### src/rtl/mem_arb_pkg.sv
// mem_arb_pkg: shared types and widths for the memory arbiter.
//   arb_state_t : access sequencer states
//   arb_owner_t : which CPU port owns the current access
package mem_arb_pkg;

  localparam int ADDR_W = 8;   // word address into the 256-entry memory
  localparam int INST_W = 16;  // fetch word / memory word width
  localparam int DATA_W = 8;   // data-port byte width

  typedef enum logic [1:0] {
    IDLE  = 2'd0,
    ISSUE = 2'd1,
    WAIT  = 2'd2,
    ACK   = 2'd3
  } arb_state_t;

  typedef enum logic {
    OWN_IF = 1'b0,
    OWN_DM = 1'b1
  } arb_owner_t;

endpackage

### src/rtl/mem_arbiter_if.sv
// mem_arbiter_if: bundles the fetch port, data port, memory port and
// stall/status signals around the arbiter.
//   slave  : arbiter side (takes requests + mem_rdata, drives acks/memory)
//   master : environment side (CPU ports + memory model)
interface mem_arbiter_if;
  import mem_arb_pkg::*;

  // fetch port
  logic              if_req;
  logic [ADDR_W-1:0] if_addr;
  logic              if_ack;
  logic [INST_W-1:0] if_rdata;
  // data port
  logic              dm_req;
  logic              dm_we;
  logic [ADDR_W-1:0] dm_addr;
  logic [DATA_W-1:0] dm_wdata;
  logic              dm_ack;
  logic [DATA_W-1:0] dm_rdata;
  // memory port
  logic              mem_en;
  logic              mem_we;
  logic [ADDR_W-1:0] mem_addr;
  logic [INST_W-1:0] mem_wdata;
  logic [INST_W-1:0] mem_rdata;
  // status
  logic              stall_if;
  logic              stall_dm;
  logic              busy;

  modport slave (
    input  if_req, if_addr, dm_req, dm_we, dm_addr, dm_wdata, mem_rdata,
    output if_ack, if_rdata, dm_ack, dm_rdata,
    output mem_en, mem_we, mem_addr, mem_wdata,
    output stall_if, stall_dm, busy
  );

  modport master (
    output if_req, if_addr, dm_req, dm_we, dm_addr, dm_wdata, mem_rdata,
    input  if_ack, if_rdata, dm_ack, dm_rdata,
    input  mem_en, mem_we, mem_addr, mem_wdata,
    input  stall_if, stall_dm, busy
  );

endinterface

### src/rtl/mem_arbiter.sv
// mem_arbiter: shares one single-port 256x16 memory between the CPU fetch
// port (16-bit words) and data port (8-bit bytes). Each access runs
// IDLE -> ISSUE -> WAIT* -> ACK with fixed latency MEM_LAT; data wins ties
// unless it has already won STARVE_MAX grants in a row over a waiting fetch.
//   clk   : rising-edge clock
//   reset : asynchronous, active-low
//   bus   : mem_arbiter_if.slave (request/ack ports, memory port, stalls, busy)
module mem_arbiter
  import mem_arb_pkg::*;
#(
  parameter int MEM_LAT    = 1,  // 1..15
  parameter int STARVE_MAX = 2   // 1..15
) (
  input  logic          clk,
  input  logic          reset,
  mem_arbiter_if.slave  bus
);

  localparam logic [3:0] WAIT_INIT  = 4'(MEM_LAT - 1);
  localparam logic [3:0] STARVE_LIM = 4'(STARVE_MAX);
  localparam bit         HAS_WAIT   = (MEM_LAT > 1);

  arb_state_t        state_q,     state_d;
  arb_owner_t        owner_q,     owner_d;
  logic [3:0]        streak_q,    streak_d;
  logic [3:0]        wcnt_q,      wcnt_d;
  logic              mem_en_q,    mem_en_d;
  logic              mem_we_q,    mem_we_d;
  logic [ADDR_W-1:0] mem_addr_q,  mem_addr_d;
  logic [DATA_W-1:0] wbyte_q,     wbyte_d;
  logic              pick_if;

  always_comb begin
    state_d    = state_q;
    owner_d    = owner_q;
    streak_d   = streak_q;
    wcnt_d     = wcnt_q;
    mem_en_d   = 1'b0;   // strobe only during ISSUE
    mem_we_d   = 1'b0;
    mem_addr_d = mem_addr_q;
    wbyte_d    = wbyte_q;
    pick_if    = 1'b0;

    unique case (state_q)
      IDLE: begin
        if (bus.dm_req || bus.if_req) begin
          // fetch wins only when alone or when data has hit its streak limit
          pick_if    = bus.if_req && (!bus.dm_req || (streak_q == STARVE_LIM));
          owner_d    = pick_if ? OWN_IF : OWN_DM;
          mem_addr_d = pick_if ? bus.if_addr : bus.dm_addr;
          mem_we_d   = !pick_if && bus.dm_we;
          wbyte_d    = pick_if ? '0 : bus.dm_wdata;
          mem_en_d   = 1'b1;
          if (!pick_if && bus.if_req)
            streak_d = (streak_q == STARVE_LIM) ? streak_q : streak_q + 4'd1;
          else
            streak_d = '0;
          state_d    = ISSUE;
        end
      end
      ISSUE: begin
        wcnt_d  = WAIT_INIT;
        state_d = HAS_WAIT ? WAIT : ACK;
      end
      WAIT: begin
        wcnt_d = wcnt_q - 4'd1;
        if (wcnt_q == 4'd1) state_d = ACK;
      end
      ACK: begin
        // requests are deliberately not sampled here
        state_d = IDLE;
      end
      default: state_d = IDLE;
    endcase
  end

  always_ff @(posedge clk or negedge reset) begin
    if (!reset) begin
      state_q    <= IDLE;
      owner_q    <= OWN_DM;
      streak_q   <= '0;
      wcnt_q     <= '0;
      mem_en_q   <= 1'b0;
      mem_we_q   <= 1'b0;
      mem_addr_q <= '0;
      wbyte_q    <= '0;
    end else begin
      state_q    <= state_d;
      owner_q    <= owner_d;
      streak_q   <= streak_d;
      wcnt_q     <= wcnt_d;
      mem_en_q   <= mem_en_d;
      mem_we_q   <= mem_we_d;
      mem_addr_q <= mem_addr_d;
      wbyte_q    <= wbyte_d;
    end
  end

  // acks decode straight from state so an async reset kills them at once
  assign bus.if_ack    = (state_q == ACK) && (owner_q == OWN_IF);
  assign bus.dm_ack    = (state_q == ACK) && (owner_q == OWN_DM);
  assign bus.if_rdata  = bus.if_ack ? bus.mem_rdata : '0;
  assign bus.dm_rdata  = bus.dm_ack ? bus.mem_rdata[DATA_W-1:0] : '0;

  assign bus.mem_en    = mem_en_q;
  assign bus.mem_we    = mem_we_q;
  assign bus.mem_addr  = mem_addr_q;
  assign bus.mem_wdata = {8'h00, wbyte_q};

  assign bus.stall_if  = bus.if_req && !bus.if_ack;
  assign bus.stall_dm  = bus.dm_req && !bus.dm_ack;
  assign bus.busy      = (state_q != IDLE);

endmodule
### src/flat_wrapper.sv
// flat-port wrapper written by rule: the top's interface ports become plain ports
module mem_arbiter_flat import mem_arb_pkg::*;
#(
  parameter int MEM_LAT    = 1,          
  parameter int STARVE_MAX = 2           
)
  (clk, reset, bus_if_req, bus_if_addr, bus_dm_req, bus_dm_we, bus_dm_addr, bus_dm_wdata, bus_mem_rdata, bus_if_ack, bus_if_rdata, bus_dm_ack, bus_dm_rdata, bus_mem_en, bus_mem_we, bus_mem_addr, bus_mem_wdata, bus_stall_if, bus_stall_dm, bus_busy);
  mem_arbiter_if bus_i ();
  input  logic clk;
  input  logic reset;
  input wire logic [$bits(bus_i.if_req)-1:0] bus_if_req;
  input wire logic [$bits(bus_i.if_addr)-1:0] bus_if_addr;
  input wire logic [$bits(bus_i.dm_req)-1:0] bus_dm_req;
  input wire logic [$bits(bus_i.dm_we)-1:0] bus_dm_we;
  input wire logic [$bits(bus_i.dm_addr)-1:0] bus_dm_addr;
  input wire logic [$bits(bus_i.dm_wdata)-1:0] bus_dm_wdata;
  input wire logic [$bits(bus_i.mem_rdata)-1:0] bus_mem_rdata;
  output wire logic [$bits(bus_i.if_ack)-1:0] bus_if_ack;
  output wire logic [$bits(bus_i.if_rdata)-1:0] bus_if_rdata;
  output wire logic [$bits(bus_i.dm_ack)-1:0] bus_dm_ack;
  output wire logic [$bits(bus_i.dm_rdata)-1:0] bus_dm_rdata;
  output wire logic [$bits(bus_i.mem_en)-1:0] bus_mem_en;
  output wire logic [$bits(bus_i.mem_we)-1:0] bus_mem_we;
  output wire logic [$bits(bus_i.mem_addr)-1:0] bus_mem_addr;
  output wire logic [$bits(bus_i.mem_wdata)-1:0] bus_mem_wdata;
  output wire logic [$bits(bus_i.stall_if)-1:0] bus_stall_if;
  output wire logic [$bits(bus_i.stall_dm)-1:0] bus_stall_dm;
  output wire logic [$bits(bus_i.busy)-1:0] bus_busy;
  assign bus_i.if_req = bus_if_req;
  assign bus_i.if_addr = bus_if_addr;
  assign bus_i.dm_req = bus_dm_req;
  assign bus_i.dm_we = bus_dm_we;
  assign bus_i.dm_addr = bus_dm_addr;
  assign bus_i.dm_wdata = bus_dm_wdata;
  assign bus_i.mem_rdata = bus_mem_rdata;
  assign bus_if_ack = bus_i.if_ack;
  assign bus_if_rdata = bus_i.if_rdata;
  assign bus_dm_ack = bus_i.dm_ack;
  assign bus_dm_rdata = bus_i.dm_rdata;
  assign bus_mem_en = bus_i.mem_en;
  assign bus_mem_we = bus_i.mem_we;
  assign bus_mem_addr = bus_i.mem_addr;
  assign bus_mem_wdata = bus_i.mem_wdata;
  assign bus_stall_if = bus_i.stall_if;
  assign bus_stall_dm = bus_i.stall_dm;
  assign bus_busy = bus_i.busy;
  mem_arbiter #(.MEM_LAT(MEM_LAT), .STARVE_MAX(STARVE_MAX)) u_core (.clk(clk), .reset(reset), .bus(bus_i));
endmodule
### config.mk
export PLATFORM = asap7
export DESIGN_NAME = mem_arbiter_flat
export DESIGN_NICKNAME = d
export VERILOG_FILES = /design/src/rtl/mem_arb_pkg.sv /design/src/rtl/mem_arbiter_if.sv /design/src/rtl/mem_arbiter.sv /design/src/flat_wrapper.sv
export SDC_FILE = /design/constraint.sdc
export NUM_CORES = 1
export LEC_CHECK = 0
export BUFFER_PORTS_ARGS = -buffer_cell BUFx4_ASAP7_75t_R
export CAP_MARGIN = 5
export CORE_MARGIN = 1.2
export CORE_UTILIZATION = 52
export CORNER = WC
export CTS_CLUSTER_DIAMETER = 10
export CTS_CLUSTER_SIZE = 24
export DETAILED_ROUTE_END_ITERATION = 8
export MAX_ROUTING_LAYER = M5
export PLACE_DENSITY = 0.94
export RECOVER_POWER = 50
export SYNTH_ARGS = -nofsm -noshare
export SYNTH_HDL_FRONTEND = slang
export SYNTH_SLANG_ARGS = --single-unit
### constraint.sdc
# times in ps, capacitances in fF
create_clock -name clk -period 991 [get_ports clk]
set_input_delay 198.2 -clock clk [delete_from_list [all_inputs] [get_ports clk]]
set_output_delay 198.2 -clock clk [all_outputs]
set_load 2 [all_outputs]
==> impl_results.md, run 1 <==
* Hpwl dp at 522 um
* Post-CTS setup buffer count at 0
* Internal power at 0.106 mW
* Setup tns final at 0 ps
* Crit path kind: reg -> out
* Site Rows at 26
* GP Congestion at 0.605
* Vias at about 2200
* Max-Slew Margin vs Limit at 37.8%
* Final min period at just over 700 ps
* Clk sinks at 29
* WL M3 at 300 um
* R2R setup slack at 471 ps
* M4 WL at 61 um
* Slowest library cell on the worst path: DFFASRHQNx1
* Synth Register Bits at 29
* Crit path cell chain: INVx1 -> AND3x1 -> AND2x2 -> BUFx4
* Largest net degree at the start of global routing at 30
* CTS HTree Levels at 2
* Pwr Density at 4410 nW/um^2
* RSZ-0062 raised after global routing: false
* WP data arrival at 523 ps
* Synthesis warning total at 1
* Synth cell types at 28
* PortBufs at 91
* Final critical-path share of the clock period at approximately 73%
* HP Class: reg -> reg
* Syn Area/Cell at 0.130 sq um
* # resized after CTS at 0
* Max Cap Viol at 0
* Clock transition at the registers of the reported paths at 46 ps
* Clk root buf: BUFx2
* WP data required at 793 ps
* Layout area overhead at 40.4%
* CTS tree: done
* Total wire length at 639 um
* Worst Hold Slack at 82.5 ps
* Placeable Area at 50.0 sq um
* Combinational group share of total power at 54.8%
* Final core occ at 75.9%
* Fraction of layout cells with a size suffix above 1 at 48.6%
* Status: complete, no violations
* Cts-stage hold buffer count at 0
* Setup Skew at 7.78 ps
* Slowest Stage Delay on Critical Path at 147 ps
* Final net count at 359
* Clock power share at 13.0%
* DRC Markers at 0
* Vias per cell at 6.04
* Place WS at about 300 ps
* IO Count at 100
* Tightest Pin Transition at 199 ps
* Total CTS buffers at 5
* Main synth FF type: DFFASRHQNx1
* Final Hold Vio Count at 0
* Synth Cell Area at 27.1 sq um
* First-pass DRT Iterations at 4
* Die width at 9.61 um
* Grt total ovfl at 0
* Peak supply drop at 1080 uV
* Switching Fraction at 36.3%
* Sequential area share after synthesis at 40.6%
* Die area at 92.4 sq um
* Leakage power figure at 468 nW
* N_diodes at 0
* Clock Tree Buf Depth at 2
* Post-route ant nets at 0
* Global-route wire length before repair at around 1000 um
* Initial DRC count at 57
* Starting Density at between 50% and 60%
* Final setup violation count at 0
* Sequential fraction of design power at 32.2%
* Clock Latency Late Sink at approximately 76 ps
* Layout fillers at 258
* Total GRT Usage at 11.3%
* Ys async rst share at between 90% and 100%
* Synth Instances at approximately 210
* Sw power at between 0.06 and 0.07 mW
* CP Launch Type: flop
* PnR worst setup slack at 270 ps
* Vias in the first global route at approximately 2100
* M2 wire length at 198 um
* Maximum fanout along the worst path at 18
* Fmax at 1390 MHz
* Setup crit end kind: output port
* Die Y at a little under 10 um
* Max Transition Viols Final at 0
* Average wire per standard cell at 1.74 um
[kinds of logic (layout without fill, tap and decap cells)]
| logic type | after synthesis | in the layout | share of synthesized area [%] |
|---|---|---|---|
| compound gates | 48 | 48 | 21.4 |
| flops | 29 | 29 | 40.6 |
| xor+xnor | 2 | 2 | 1.19 |
| buf+inv | 59 | 131 | 13.7 |
| other cells | 2 | 37 | 0.323 |
| simple gates | 68 | 68 | 22.7 |
[cell usage after synthesis, types with 3 or more instances]
library cell	n	area, sq um
AO21x1	5	0.437
OR3x1	4	0.350
NOR2x1	4	0.350
AND4x1	3	0.306
BUFx2	21	1.53
OA21x2	10	1.02
AND2x2	36	3.15
AND5x1	3	0.350
INVx1	30	1.31
AO32x1	5	0.583
BUFx6f	4	0.583
DFFASRHQNx1	29	11.0
OAI21x1	8	0.933
AND3x1	5	0.437
AOI22x1	8	1.17
AO22x1	8	1.05
NAND2x1	10	0.875
[path summary, 6_finish.rpt]
| check | from | endpoint | depth (start not counted) |
|---|---|---|---|
| min in group asynchronous | reset | u_core.state_q[1]$_DFFE_PN0P_ | 1 |
| min reg2reg | u_core.bus.mem_addr[2]$_DFFE_PN0P_ | u_core.bus.mem_addr[2]$_DFFE_PN0P_ | 1 |
| max reg2reg | u_core.state_q[0]$_DFFE_PN0P_ | u_core.streak_q[3]$_DFFE_PN0P_ | 6 |
| max in group asynchronous | reset | u_core.owner_q$_DFFE_PN1P_ | 1 |
| max | u_core.state_q[1]$_DFFE_PN0P_ | bus_if_rdata[10] | 4 |
| min | u_core.bus.mem_addr[2]$_DFFE_PN0P_ | u_core.bus.mem_addr[2]$_DFFE_PN0P_ | 1 |
[layout by cell type, fill, tap and decap left out, drive strengths merged, types with 2 or more instances in the layout]
cell        n
AND2       36
AND3        5
AND4        3
AND5        3
AO21        6
AO22        8
AO221       2
AO32        5
AOI22       8
BUF        99
DFFASRHQN  29
INV        32
NAND2      11
NOR2        4
OA21       10
OAI21       8
OR2         2
OR3         4
TIEHI      29
TIELO       8
[stage by stage]
stage	area (sq um)	total power [mW]	std cells
finish	38.0	0.168	367
global route	38.0	0.175	367
CTS	38.0	0.168	367
detailed placement	37.1	0.147	359
global placement	37.1	0.146	359
floorplan	28.6	0.122	243
[state kept, by name (all words and copies together) (netlist names)]
signal / count
u_core.bus.mem_en: 1
u_core.wbyte_q: 8
u_core.bus.mem_we: 1
u_core.owner_q: 1
u_core.bus.mem_addr: 8
u_core.wcnt_q: 4
u_core.streak_q: 4
u_core.state_q: 2
[power groups by stage]
stage / sequential, mW / combinational (mW) / clock, mW
finish: 0.0539 / 0.0919 / 0.0218
global route: 0.0548 / 0.0972 / 0.0228
CTS: 0.0539 / 0.0926 / 0.0219
detailed placement: 0.0547 / 0.0924 / 0
global placement: 0.0546 / 0.0910 / 0
floorplan: 0.0507 / 0.0715 / 0
[metal layers]
layer / GRT usage, % / up-vias / part of all wire (%)
M1: - / 840 / -
M2: 16.8 / 1133 / 31
M3: 17.0 / 160 / 47
M4: 2.54 / 84 / 9.5
M5: 6.23 / 0 / 12
M6: - / 0 / 0
M7: - / - / 0
[critical path, delay by kind of cell, from the launching register on]
family,cells,cell delay [ps]
DFF,1,147
and+or+nand+nor,2,183
buffers and inverters,2,113
[area by class of cell]
cell class,instances,area [sq um],share of cell area [%]
Tie cell,37,1.62,4.26
Tap cell,52,1.52,3.99
Multi-Input combinational cell,118,12.3,32.3
Inverter,32,1.41,3.72
Timing Repair Buffer,91,9.26,24.4
Clock buffer,8,0.919,2.42
Sequential cell,29,11.0,28.9
Power figures use the tool's default switching activity.
==> run 2, diff against run 1 <==
- CORE_UTILIZATION: 52 -> 48
- PLACE_DENSITY: 0.94 -> 0.88
- clock period: 991 -> 740 ps (I/O delays scaled with it)
==> run 2 against run 1 <==
  * Clock power increased by 33%
  * Worst hold slack got worse by 0.56 ps
  * Sequential share of layout area decreased by 0.089 points
  * Utilization decreased by 5.8 points
  * Clock skew decreased by 2.3 ps
  * Largest cell class unchanged
  * Largest power group unchanged
==> impl_results.md, run 2 (same netlist as run 1, synthesis figures left out) <==
* Internal power at 0.143 mW
* Clk sinks at 29
* Average wire per standard cell at roughly 1.7 um
* R2R setup slack at 141 ps
* Final min period at between 600 and 700 ps
* Setup tns final at 0 ps
* Leakage power figure at ~470 nW
* Pwr Density at slightly below 6000 nW/um^2
* Critical R2R Capture: u_core.streak_q[3]$_DFFE_PN0P_
* Clock Latency Late Sink at 74 ps
* # resized after CTS at 0
* Final Hold Vio Count at 0
* R2r worst-path depth at 6
* N_diodes at 0
* Combinational group share of total power at 55.0%
* Worst Hold Launch: u_core.bus.mem_addr[0]$_DFFE_PN0P_
* Cts-stage hold buffer count at 0
* Final setup violation count at 0
* WL M3 at roughly 280 um
* Grt total ovfl at 0
* Placeable Area at between 50 and 60 sq um
* Clock transition at the registers of the reported paths at about 42 ps
* Total GRT Usage at 10.1%
* IO Count at 100
* Die width at 9.91 um
* CTS HTree Levels at 2
* Status: complete, no violations
* Vias per cell at 5.99
* RSZ-0062 raised after global routing: false
* Final critical-path share of the clock period at 90.3%
* Largest net degree at the start of global routing at 30
* Fmax at 1500 MHz
* Max Cap Viol at 0
* Post-route ant nets at 0
* CTS tree: done
* Hpwl dp at around 500 um
* Hold Path Sink: u_core.bus.mem_addr[0]$_DFFE_PN0P_
* Final core occ at 70.1%
* RR Startpoint: u_core.state_q[0]$_DFFE_PN0P_
* Total wire length at 618 um
* Peak supply drop at around 1500 uV
* Max Transition Viols Final at 0
* Commonest non-fill, non-tap cell in the layout: BUFx4
* DRC Markers at 0
* Sw power at 0.0814 mW
* Maximum fanout along the worst path at 18
* Vias at 2217
* Crit path kind: reg -> out
* Post-CTS setup buffer count at 0
* Die Y at 9.91 um
* Clock power share at between 10 and 15%
* Global-route wire length before repair at approximately 1000 um
* M2 wire length at 213 um
* Switching Fraction at 36.2%
* GP Congestion at 0.580
* Site Rows at 27
* Vias in the first global route at 2087
* Die area at 98.2 sq um
* Layout area overhead at 40.8%
* HP Class: reg -> reg
* Sequential fraction of design power at between 30% and 40%
* WP data arrival at 520 ps
* First-pass DRT Iterations at 3
* Total CTS buffers at 5
* CP Launch Type: flop
* Final net count at 360
* Hold path cells at 1
* Max-Slew Margin vs Limit at 11.3%
* Setup crit end kind: output port
* Tightest Pin Transition at 284 ps
* M4 WL at 59 um
* PortBufs at 91
* Fraction of layout cells with a size suffix above 1 at 48.4%
* WP data required at around 590 ps
* Setup Skew at 5.47 ps
* Clk root buf: BUFx2
* Clock Tree Buf Depth at 2
* Initial DRC count at 22
* Most frequent cells in the layout: BUFx4 (90), AND2x2 (36), INVx1 (31)
* Starting Density at 49.8%
* Total power at roughly 0.22 mW
[run 2: through the flow]
step	cell area, sq um	std cells	setup WS, ps	hold WS [ps]
after floorplan	28.6	243	278	80.1
after global placement	37.2	362	191	83.1
after detailed placement	37.2	362	184	83.1
after CTS	38.2	370	95.7	81.8
after global routing	38.1	370	45.3	85.7
final	38.1	370	71.6	81.9
[run 2: worst max-delay path by stage]
stage,end,cells past startpoint,from
2_1_floorplan,bus_if_rdata[10],6,u_core.state_q[1]$_DFFE_PN0P_
3_3_place_gp,bus_if_rdata[7],4,u_core.state_q[1]$_DFFE_PN0P_
3_5_place_dp,u_core.streak_q[3]$_DFFE_PN0P_,7,bus_if_req
4_1_cts,bus_if_rdata[12],4,u_core.state_q[1]$_DFFE_PN0P_
5_1_grt,bus_if_rdata[6],4,u_core.state_q[1]$_DFFE_PN0P_
6_report,bus_if_rdata[12],4,u_core.state_q[1]$_DFFE_PN0P_
[run 2: worst max-delay path, cell delays in order (launching register included)]
cell,delay [ps]
DFFASRHQNx1,147
INVx1,77
AND3x1,123
AND2x2,59
BUFx4,37
[run 2: cell type report]
class / instances / area, sq um
Multi-Input combinational cell: 118 / 12.2
Tie cell: 37 / 1.62
Sequential cell: 29 / 11.0
Inverter: 32 / 1.41
Timing Repair Buffer: 92 / 9.33
Fill cell: 280 / 16.2
Tap cell: 54 / 1.57
Clock buffer: 8 / 0.919
[run 2: layer usage]
| layer | up-vias | part of all wire (%) | track usage, % |
|---|---|---|---|
| M4 | 79 | 9.5 | 2.80 |
| M2 | 1118 | 34 | 15.7 |
| M6 | 0 | 0 | - |
| M5 | 0 | 11 | 5.72 |
| M7 | - | 0 | - |
| M3 | 178 | 44 | 14.4 |
| M1 | 842 | - | - |
[run 2: power by group through the flow]
stage / combinational (mW) / clock [mW] / sequential, mW
2_1_floorplan: 0.0957 / 0 / 0.0679
3_3_place_gp: 0.122 / 0 / 0.0727
3_5_place_dp: 0.124 / 0 / 0.0731
4_1_cts: 0.124 / 0.0292 / 0.0721
5_1_grt: 0.130 / 0.0305 / 0.0732
6_report: 0.123 / 0.0290 / 0.0720
==> run 3, diff against run 2 <==
- REMOVE_ABC_BUFFERS: default -> 1
==> run 3 against run 2 <==
  * Sequential share of layout area is 0.055 points higher
  * First-iteration DRC count increased by 91%
  * Largest cell class unchanged
  * Die area unchanged
  * Clock power fell by 4%
  * Critical path depth did not move
  * Via count rose by 1.7%
  * Design area fell by 0.19%
  * Flip-flop and latch count stayed put
  * Clock-buffer cell count is the same
  * Clock skew up 2.7 ps
  * Critical endpoint is now bus_if_rdata[3]
  * Sequential power hardly changed
  * Routed wire length is 2.8% higher
==> impl_results.md, run 3 (same netlist as run 1, synthesis figures left out) <==
* WL M3 at 297 um
* Fraction of layout cells with a size suffix above 1 at 48.4%
* Pwr Density at 5870 nW/um^2
* Tightest Pin Transition at roughly 280 ps
* CP Buf/Inv Count at 2
* Hpwl dp at 510 um
* Clk sinks at 29
* Place WS at 181 ps
* Die Y at 9.91 um
* PortBufs at 91
* Starting Density at around 50%
* Total CTS buffers at 5
* Final Hold Vio Count at 0
* Status: complete, no violations
* Max Cap Viol at 0
* Final critical-path share of the clock period at 91.1%
* Largest net degree at the start of global routing at 30
* Layout fillers at 319
* Cts-stage hold buffer count at 0
* Worst Hold Launch: u_core.bus.mem_addr[4]$_DFFE_PN0P_
* Clock Latency Late Sink at ~75 ps
* WP data required at 592 ps
* M4 WL at 58 um
* Global-route wire length before repair at about 1000 um
* Vias in the first global route at 2095
* Fmax at 1480 MHz
* Family with the most delay on the worst path: simple AND/OR/NAND/NOR gates
* Clk root buf: BUFx2
* RR Startpoint: u_core.state_q[1]$_DFFE_PN0P_
* # resized after CTS at 0
* Die area at 98.2 sq um
* Initial DRC count at 42
* Site Rows at 27
* Die width at 9.91 um
* Average wire per standard cell at ~1.7 um
* Max-Slew Margin vs Limit at 12.2%
* GP Congestion at 0.573
* Peak supply drop at 1440 uV
* CTS HTree Levels at 2
* M2 wire length at ~210 um
* R2R setup slack at 148 ps
* Final min period at 674 ps
* Final setup violation count at 0
* Register Area at 11.0 sq um
* Crit path cell chain: INVx1 -> AND3x1 -> AND2x2 -> BUFx4
* Crit path kind: reg -> out
* Total GRT Usage at 10.5%
* Post-route ant nets at 0
* Final core occ at 70.0%
* WP data arrival at 526 ps
* Total wire length at 635 um
* Hold path cells at 1
* Max Transition Viols Final at 0
* Slowest library cell on the worst path: DFFASRHQNx1
* DRC Markers at 0
* N_diodes at 0
* RSZ-0062 raised after global routing: false
* R2r worst-path depth at 6
* Commonest non-fill, non-tap cell in the layout: BUFx4
* HP Class: reg -> reg
* PnR worst setup slack at roughly 66 ps
* Footprint of the multi-input gates at 12.2 sq um
* Setup tns final at 0 ps
* Most frequent cells in the layout: BUFx4 (90), AND2x2 (36), INVx1 (31)
* Post-CTS setup buffer count at 0
* Maximum fanout along the worst path at 18
* Placeable Area at 54.3 sq um
* Setup Skew at 8.13 ps
* Hold Path Sink: u_core.bus.mem_addr[4]$_DFFE_PN0P_
* Clock transition at the registers of the reported paths at between 40 and 50 ps
* Clock Tree Buf Depth at 2
* Layout area overhead at 40.5%
* Vias at 2254
* Slowest Stage Delay on Critical Path at 147 ps
* Vias per cell at 6.09
* Final net count at 360
* IO Count at 100
* Setup crit end kind: output port
* Critical R2R Capture: u_core.streak_q[3]$_DFFE_PN0P_
* Leakage power figure at 467 nW
* CP Launch Type: flop
* CTS tree: done
* Grt total ovfl at 0
* First-pass DRT Iterations at 4
-- run 3: cell count changes in the layout (fill, tap and decap cells not counted) --
cell    previous run  this run
BUFx10             1         2
BUFx2              7         8
BUFx8              2         0
-- run 3: final cells by class --
type	instances	share of cell area [%]
Clock buffer	8	2.22
Inverter	32	3.72
Multi-Input combinational cell	118	32.2
Sequential cell	29	28.9
Tap cell	54	4.14
Tie cell	37	4.26
Timing Repair Buffer	92	24.5
-- run 3: worst max-delay path by stage --
stage	slack [ps]	cells after the start	to	from
after global routing	43	4	bus_if_rdata[11]	u_core.state_q[1]$_DFFE_PN0P_
after global placement	189	7	u_core.streak_q[3]$_DFFE_PN0P_	bus_if_req
after floorplan	218	6	u_core.streak_q[3]$_DFFE_PN0P_	bus_if_req
after CTS	90	4	bus_if_rdata[12]	u_core.state_q[1]$_DFFE_PN0P_
final	66	4	bus_if_rdata[3]	u_core.state_q[1]$_DFFE_PN0P_
after detailed placement	181	4	bus_if_rdata[12]	u_core.state_q[1]$_DFFE_PN0P_
-- run 3: metrics by stage --
| stage | hold WS, ps | power, mW | instance area (sq um) | instances |
|---|---|---|---|---|
| after floorplan | 80.1 | 0.150 | 26.3 | 216 |
| after global placement | 83.0 | 0.195 | 37.2 | 362 |
| after detailed placement | 83.5 | 0.197 | 37.2 | 362 |
| after CTS | 82.5 | 0.224 | 38.1 | 370 |
| after global routing | 85.8 | 0.233 | 38.0 | 370 |
| final | 81.7 | 0.223 | 38.0 | 370 |
-- run 3: report_power, final --
part           switching (mW)  total [mW]  internal (mW)  leakage [nW]
logic                  0.0549       0.124         0.0685           386
clock network          0.0125      0.0277         0.0152          14.1
registers              0.0144      0.0719         0.0574          67.1
total                  0.0818       0.223          0.141           467
-- run 3: layer usage --
layer	global-route usage [%]	up-vias	part of all wire, %
M1	-	842	-
M2	16.6	1149	33
M3	15.3	182	47
M4	2.71	81	9.1
M5	4.96	0	11
M6	-	0	0
M7	-	-	0
